--- src/rtl/sid_mixer_seq.sv ---
// sid_mixer_seq: time-multiplexed N-voice SID mixer with filter routing, DC offset, clipping and master volume.
// Optional SID_MIXER_DITHER_EN adds 1-LSB LFSR dither ahead of the volume shift.
module sid_mixer_seq #(
    parameter int NUM_VOICES = 3,
    parameter int VOICE_W    = 16,
    parameter int OUT_W      = 16,
    parameter int HEADROOM   = 3,
    parameter int DC_OFFSET  = -3746,
    parameter int BASE_ADDR  = 'h17
) (
    input  logic                          clk,
    input  logic                          iRstN,
    input  logic                          clkEn,
    input  logic                          iWE,
    input  logic [4:0]                    iAddr,
    input  logic [7:0]                    iDataW,
    input  logic [NUM_VOICES*VOICE_W-1:0] iVoices,
    input  logic [OUT_W-1:0]              iFiltLP,
    input  logic [OUT_W-1:0]              iFiltBP,
    input  logic [OUT_W-1:0]              iFiltHP,
    output logic [OUT_W-1:0]              oPreFilter,
    output logic                          oPreValid,
    output logic [OUT_W-1:0]              oOut,
    output logic                          oValid,
    output logic                          oBusy,
    output logic                          oOverrun
);
    localparam int ACC_W = OUT_W + 4;
    localparam int IW = NUM_VOICES > 1 ? $clog2(NUM_VOICES) : 1;
    localparam logic [4:0] A0 = 5'(BASE_ADDR);
    localparam logic signed [ACC_W-1:0] MAXV = {{(ACC_W-OUT_W+1){1'b0}}, {(OUT_W-1){1'b1}}};
    localparam logic signed [ACC_W-1:0] MINV = {{(ACC_W-OUT_W+1){1'b1}}, {(OUT_W-1){1'b0}}};
    localparam logic signed [ACC_W-1:0] DC = ACC_W'(DC_OFFSET);

    typedef enum logic [2:0] {IDLE, ACCUM, PRE, POST, VOL} state_t;
    state_t state, state_nxt;

    logic [IW-1:0]                   idx;
    logic [NUM_VOICES-1:0]           reg_filt, reg_mute, s_filt, s_mute;
    logic [2:0]                      reg_mode, s_mode;
    logic                            reg_off, s_off;
    logic [3:0]                      reg_vol, s_vol;
    logic [NUM_VOICES*VOICE_W-1:0]   s_voices;
    logic signed [VOICE_W-1:0]       vsel;
    logic signed [ACC_W-1:0]         filt_acc, byp_acc, filt_nxt, byp_nxt, v, post, prod;
    logic [OUT_W-1:0]                clipped;
    logic                            last, live;

    function automatic logic signed [ACC_W-1:0] ext(input logic [OUT_W-1:0] x);
        return {{(ACC_W-OUT_W){x[OUT_W-1]}}, x};
    endfunction

    function automatic logic [OUT_W-1:0] sat(input logic signed [ACC_W-1:0] a);
        return a > MAXV ? MAXV[OUT_W-1:0] : a < MINV ? MINV[OUT_W-1:0] : a[OUT_W-1:0];
    endfunction

    assign oBusy    = state != IDLE;
    assign oOverrun = clkEn && state != IDLE;

    // Live control registers; a running mix only sees the snapshot taken in IDLE.
    always_ff @(posedge clk or negedge iRstN) begin
        if (!iRstN) begin
            reg_filt <= '0;
            reg_mute <= '0;
            reg_mode <= '0;
            reg_off  <= 1'b0;
            reg_vol  <= 4'hF;
        end else if (iWE) begin
            if (iAddr == A0) reg_filt <= iDataW[NUM_VOICES-1:0];
            if (iAddr == A0 + 5'd1) {reg_off, reg_mode, reg_vol} <= iDataW;
            if (iAddr == A0 + 5'd2) reg_mute <= iDataW[NUM_VOICES-1:0];
        end
    end

    // State register.
    always_ff @(posedge clk or negedge iRstN) begin
        if (!iRstN) state <= IDLE;
        else state <= state_nxt;
    end

    // Sequencing: one voice per clk, then pre-filter, post-filter and volume steps.
    always_comb begin
        state_nxt = state;
        case (state)
            IDLE:    if (clkEn) state_nxt = ACCUM;
            ACCUM:   if (last) state_nxt = PRE;
            PRE:     state_nxt = POST;
            POST:    state_nxt = VOL;
            default: state_nxt = IDLE;
        endcase
    end

    // Per-voice routing, post-filter sum, clip and volume product.
    always_comb begin
        vsel     = s_voices[idx*VOICE_W +: VOICE_W];
        v        = $signed({{(ACC_W-VOICE_W){vsel[VOICE_W-1]}}, vsel}) >>> HEADROOM;
        live     = !s_mute[idx];
        last     = idx == IW'(NUM_VOICES - 1);
        filt_nxt = filt_acc + ((live && s_filt[idx]) ? v : '0);
        byp_nxt  = byp_acc + ((live && !s_filt[idx] && !(last && s_off)) ? v : '0);
        post     = byp_acc + DC + (s_mode[0] ? ext(iFiltLP) : '0)
                 + (s_mode[1] ? ext(iFiltBP) : '0) + (s_mode[2] ? ext(iFiltHP) : '0);
        clipped  = sat(post);
`ifdef SID_MIXER_DITHER_EN
        prod     = ext(clipped) * $signed({{(ACC_W-4){1'b0}}, s_vol})
                 + $signed({{(ACC_W-4){1'b0}}, lfsr[3:0]});
`else
        prod     = ext(clipped) * $signed({{(ACC_W-4){1'b0}}, s_vol});
`endif
    end

    // Snapshot, accumulation and registered outputs; a reset mid-sample drops the sample.
    always_ff @(posedge clk or negedge iRstN) begin
        if (!iRstN) begin
            idx        <= '0;
            s_filt     <= '0;
            s_mute     <= '0;
            s_mode     <= '0;
            s_off      <= 1'b0;
            s_vol      <= '0;
            s_voices   <= '0;
            filt_acc   <= '0;
            byp_acc    <= '0;
            oPreFilter <= '0;
            oOut       <= '0;
            oPreValid  <= 1'b0;
            oValid     <= 1'b0;
        end else begin
            oPreValid <= state == ACCUM && last;
            oValid    <= state == POST;
            if (state == IDLE && clkEn) begin
                s_voices <= iVoices;
                s_filt   <= reg_filt;
                s_mute   <= reg_mute;
                s_mode   <= reg_mode;
                s_off    <= reg_off;
                s_vol    <= reg_vol;
                filt_acc <= '0;
                byp_acc  <= '0;
                idx      <= '0;
            end
            if (state == ACCUM) begin
                filt_acc <= filt_nxt;
                byp_acc  <= byp_nxt;
                idx      <= idx + 1'b1;
                if (last) oPreFilter <= sat(filt_nxt);
            end
            if (state == POST) oOut <= prod[ACC_W-1:4];
        end
    end

`ifdef SID_MIXER_DITHER_EN
    logic [15:0] lfsr;

    // Dither source, stepped once per output sample.
    always_ff @(posedge clk or negedge iRstN) begin
        if (!iRstN) lfsr <= 16'hACE1;
        else if (state == POST) lfsr <= {lfsr[0] ^ lfsr[2] ^ lfsr[3] ^ lfsr[5], lfsr[15:1]};
    end
`endif
endmodule
--- config.mk ---
export PLATFORM = asap7
export DESIGN_NAME = sid_mixer_seq
export DESIGN_NICKNAME = d
export VERILOG_FILES = /design/src/rtl/sid_mixer_seq.sv
export SDC_FILE = /design/constraint.sdc
export NUM_CORES = 1
export LEC_CHECK = 0
export BUFFER_PORTS_ARGS = -buffer_cell BUFx3_ASAP7_75t_R
export CORE_MARGIN = 1
export CORE_UTILIZATION = 45
export CORNER = WC
export DETAILED_ROUTE_END_ITERATION = 10
export GPL_ROUTABILITY_DRIVEN = 0
export HOLD_SLACK_MARGIN = 2.0
export PLACE_DENSITY_LB_ADDON = 0.08
export SYNTH_ARGS = -nofsm -noshare
export SYNTH_HDL_FRONTEND = slang
export SYNTH_SLANG_ARGS = --single-unit
--- constraint.sdc ---
# times in ps, capacitances in fF
create_clock -name clk -period 3280 [get_ports clk]
set_input_delay 984 -clock clk [delete_from_list [all_inputs] [get_ports clk]]
set_output_delay 984 -clock clk [all_outputs]
set_load 2 [all_outputs]
# Word level (Yosys, flattened, before mapping)
# Cells that the tools add are included.
word_totals:
  regBits: 155
  elab_cells: 81
  out_inout_bits: 36
  inputBits: 113
classes:
  shifts: 1
  mux: 21
  magnitude_cmp: 5
  addsub: 7
  n_eq_ne: 9
  n_reduce_logical: 18
  multipliers: 1
op_table:
  columns: ["operator", "n"]
  rows:
  - ["$mux 20", 8]
  - ["$add 20x20->20", 5]
  - ["$mux 16", 4]
  - ["$shiftx 48x7->16", 1]
  - ["$gt 20x16->1 const B", 2]
  - ["$lt 20x16->1 const B", 2]
  - ["$add 20x20->20 const B", 1]
  - ["$mul 16x5->20", 1]
  - ["$eq 5x5->1 const B", 3]
  - ["$pmux 3 s4", 1]
  - ["$reduce_and 2->1", 5]
  - ["$logic_and 1x1->1", 7]
  - ["$eq 3x2->1 const B", 2]
  - ["$mux 3", 2]
  - ["$bmux 1 s2", 2]
  - ["$mux 2", 2]
  - ["$ne 2x2->1 const B", 2]
  - ["$eq 3x1->1 const B", 1]
  - ["$logic_not 1->1", 3]
  - ["$logic_not 3->1", 1]
  - ["$lt 2x3->1 const B", 1]
  - ["$reduce_bool 3->1", 1]
  - ["$add 2x1->2 const B", 1]
  - ["$eq 2x2->1 const B", 1]
  - ["2 further kinds", 3]

# Depth between registers and ports, before layout
logic_depth:
  depth_word: 9
  depth_mapped: 42
  mapped_depth_nobuf: 41

# Least setup slack after synthesis
# No wires, ideal clock.
synth_path:
  path_type: "input port to flip-flop"
  start: "input port iFiltLP[6]"
  end: "register oOut[13]"
  stages: 38
  required_time_ps: 3245.0
  path_slack_ps: 370.6
  arrival_time_ps: 2874.3
  n_path_buf: 1
  setup_time_ps: 35.0
  cell_sequence: "AO21x1 > BUFx2 > NAND2x1 > FAx1 > INVx1 > FAx1 > OR3x1 > OA221x2 > OA31x2 > OR4x1 > OA211x2 > XOR2x2 > AND4x1 > OR2x2 > OA21x2 > OR2x2 > XNOR2x2 > XNOR2x2 > [... 2 more ...] > OR3x1 > AO21x1 > NAND2x1 > FAx1 > MAJx2 > MAJx2 > MAJx2 > MAJx2 > MAJx2 > MAJx2 > MAJx2 > MAJx2 > MAJx2 > MAJx2 > MAJx2 > MAJx2 > XOR2x2 > AO21x1"
synth_via:
  elab_chain_len: 8
  elab_cells_between_ends: 9
  cone_classes: "add/sub: 3; mul: 1; order compare: 2; mux: 3"
synth_rtl:
  columns: ["element", "line_no", "source"]
  rows:
  - ["start: declaration", "18", "input logic [OUT_W-1:0] iFiltLP,"]
  - ["$mux 20 (*)", "101", "post = byp_acc + DC + (s_mode[0] ? ext(iFiltLP) : '0)"]
  - ["$add 20x20->20 (*)", "101", null]
  - ["$add 20x20->20 (*) (2 in series)", "102", "+ (s_mode[1] ? ext(iFiltBP) : '0) + (s_mode[2] ? ext(iFiltHP) : '0);"]
  - ["$lt 20x16->1", "54", "return a > MAXV ? MAXV[OUT_W-1:0] : a < MINV ? MINV[OUT_W-1:0] : a[OUT_W-1:0];"]
  - ["$mux 16", "54", null]
  - ["$mux 16 (*)", "54", null]
  - ["$mul 16x5->20 (*)", "108", "prod = ext(clipped) * $signed({{(ACC_W-4){1'b0}}, s_vol});"]
  - ["end signal: assignment", "148", "if (state == POST) oOut <= prod[ACC_W-1:4];"]
  - ["end: declaration", "23", "output logic [OUT_W-1:0] oOut,"]
# Every way passes the cells marked *; elsewhere a longest branch is shown, timed or not.
# A chain may end at the register's enable or synchronous reset.

# Worst setup path after layout
layout_path:
  start: "input port iFiltLP[7]"
  end: "register oOut[13]"
# The elaborated chain is that of the path after synthesis.

==> flow_summary.yaml <==
sta:
  finalSetupTns_ps: 0
  hold_viol: 0
  setup_viol: 0
  fin_crit_sh: 0.913
  tightest_slew_ps: 291
  period_needed_ps: 2996
  drv_slew: 0
  clock-skew-final_ps: 10.6
  fmaxAchievable_mhz: 334
  rsz0062_at_grt: "no"
  relSlewSlack: 0.0895
cells_and_area:
  num_antenna_cells: 0
  area_growth_pct: 11.5
  final_common_cell: "INVx1"
  layout-drive-gt1-share: 0.335
  nNetsFinal: 2009
  most-common-layout-cells: "INVx1, DFFASRHQNx1, TIEHIx1"
drt:
  post_drt_via_cell_ratio: 7.22
  dr_wl_m3_um: 2370
  ant_nets: 0
  wl_per_cell_um: 2.17
  dr.pass1.iters: 4
  wl_um: 4310
  drc: 0
  m2_length_um: 1600
  first_iter_violations: 394
  wl_m4_um: 225
  num_vias: 14400
clocking:
  clock_path_buffers: 2
  hold_buffers: 0
  postCtsSetupRepairBufs: 0
  cts_resized: 0
  cts_root_buf: "BUFx4"
  clkSinkCount: 146
  htreeDepth: 4
  cts_buffers: 17
  path_clk_slew_ps: 25
  clock_latency_ps: 134
  cts_tree: "done"
placed_design:
  hpwl_um: 3370
  port_buffers: 139
critical_path:
  cp.arrival_ps: 3089
  cp-startpoint: "iFiltLP[7]"
  slowest_stage: "FAx1"
  crit_fanout: 14
  cp-start-kind: "input port"
  cpMostUsedCell: "MAJx2"
  worstSetupEndpointType: "register"
  crit_type: "input port to register"
  required_ps: 3373
  rr_startpoint: "s_mode[0]"
  crit_path_max_incr_delay_ps: 210
worst_hold_path:
  min-delay-start: "s_filt[0]"
  hold_path_class: "register to register"
floorplan:
  die_h_um: 23.2
  dieArea_um2: 537
  initial_utilization: 0.453
  io_pins: 149
  core.rowCount: 78
  die_x_um: 23.2
  core_area_um2: 445
logic_synthesis:
  netlist_area_um2: 202
  synth_cell_type_count: 44
  synth-warning-count: 1
  seq_area_frac_synth: 0.274
  synthFlopType: "DFFASRHQNx1"
  syn_avg_cell_area_um2: 0.127
  synth_cells: 1585
  synthArstFlopShare: 1.00
  ys_ff_latch: 146
global_route:
  grt_pass1_vias: 13600
  grtUsageTotal: 0.0999
  grt_overflow_total: 0
  grt_pass1_wl_um: 6860
  grt_max_degree: 70
flow_run:
  drv_cap: 0
run_status:
  outcome: "completed"
[path summary, 6_finish.rpt]
| kind | slack (ps) | depth (start not counted) | end |
|---|---|---|---|
| setup / recovery | 284 | 39 | oOut[13] |
| hold / removal | 85 | 1 | s_filt[0] |
| setup reg to reg | 846 | 40 | oOut[13] |
| hold reg to reg | 85 | 1 | s_filt[0] |
| max in group asynchronous | 2169 | 2 | reg_vol[2] |
| min in group asynchronous | 873 | 1 | oOut[15] |
[stage by stage]
stage	util	setup slack [ps]	hold WS (ps)	std cells	area [um^2]
6_report	0.506	284	84.9	1989	225
5_1_grt	0.506	216	87.2	1989	225
4_1_cts	0.506	287	85.2	1989	225
3_5_place_dp	0.494	147	83.4	1958	219
3_3_place_gp	0.494	162	85.0	1958	219
2_1_floorplan	-	371	79.8	1730	208
[cell families (layout without fill, tap and decap cells)]
logic type	Yosys count	count (layout)	synth area share
AOI/OAI and AO/OA	389	389	0.212
xor gates and xnor gates	121	121	0.0968
buffers and inverters	282	385	0.0766
other	1	146	0.000217
and+or+nand+nor	533	533	0.239
DFF	146	146	0.274
adders and majority gates	113	113	0.101
[worst max-delay path: cells and delay by family]
kind	cells	cell delay (ps)
buffers and inverters	4	114
AOI/OAI and AO/OA	5	222
and+or+nand+nor	9	425
xor gates and xnor gates	3	160
adders and majority gates	18	1176
[cells in the mapped netlist, drive strengths merged (3+ instances only)]
cell type,instances,area (um^2)
AND2,83,7.32
AO211,4,0.933
OR4,23,2.35
OA31,5,1.09
OA211,20,2.33
DFFASRHQN,146,55.3
OAI22,4,0.583
NOR2,102,8.92
OAI21,44,5.13
AND5,4,0.467
NOR3,6,0.962
INV,192,8.41
AO221,4,0.583
BUF,90,7.03
OA21,90,9.19
OA22,10,1.46
AND3,61,5.35
XOR2,31,4.97
OR5,8,0.933
AO32,13,1.52
OR3,70,6.12
AOI211,5,0.875
AND4,12,1.22
FA,75,15.3
XNOR2,90,14.5
AO22,15,1.97
NAND3,3,0.481
AO31,3,0.700
MAJ,38,4.99
NAND2,114,9.97
OR2,47,4.11
AOI21,24,2.80
AO21,141,12.3
[cell type report]
class / instances / area, um^2
clock buffer: 23 / 4.27
clock inverter: 8 / 1.05
fill: 2492 / 220
inverter: 192 / 8.41
multi-input combinational: 1156 / 131
sequential: 146 / 55.3
tap: 156 / 4.55
tie: 146 / 6.39
timing repair buffer: 162 / 14.0
[metal layers]
| metal | track usage | vias to the layer above | share of wire |
|---|---|---|---|
| M7 | 0 | - | 0 |
| M6 | 0 | 0 | 0 |
| M5 | 0.0264 | 0 | 0.029 |
| M4 | 0.0214 | 129 | 0.052 |
| M3 | 0.222 | 592 | 0.55 |
| M2 | 0.215 | 8200 | 0.37 |
| M1 | - | 5441 | - |
[state kept, by name (all words and copies together) (netlist names)]
register / count
byp_acc: 20
filt_acc: 20
idx: 2
oOut: 16
oPreFilter: 16
oPreValid: 1
oValid: 1
reg_filt: 3
reg_mode: 3
reg_mute: 3
reg_off: 1
reg_vol: 4
s_filt: 3
s_mode: 3
s_mute: 3
s_off: 1
s_voices: 39
s_vol: 4
state: 3
Power is not shown: default switching activity piles up to over one toggle a cycle in this logic, so the estimate is an artifact.
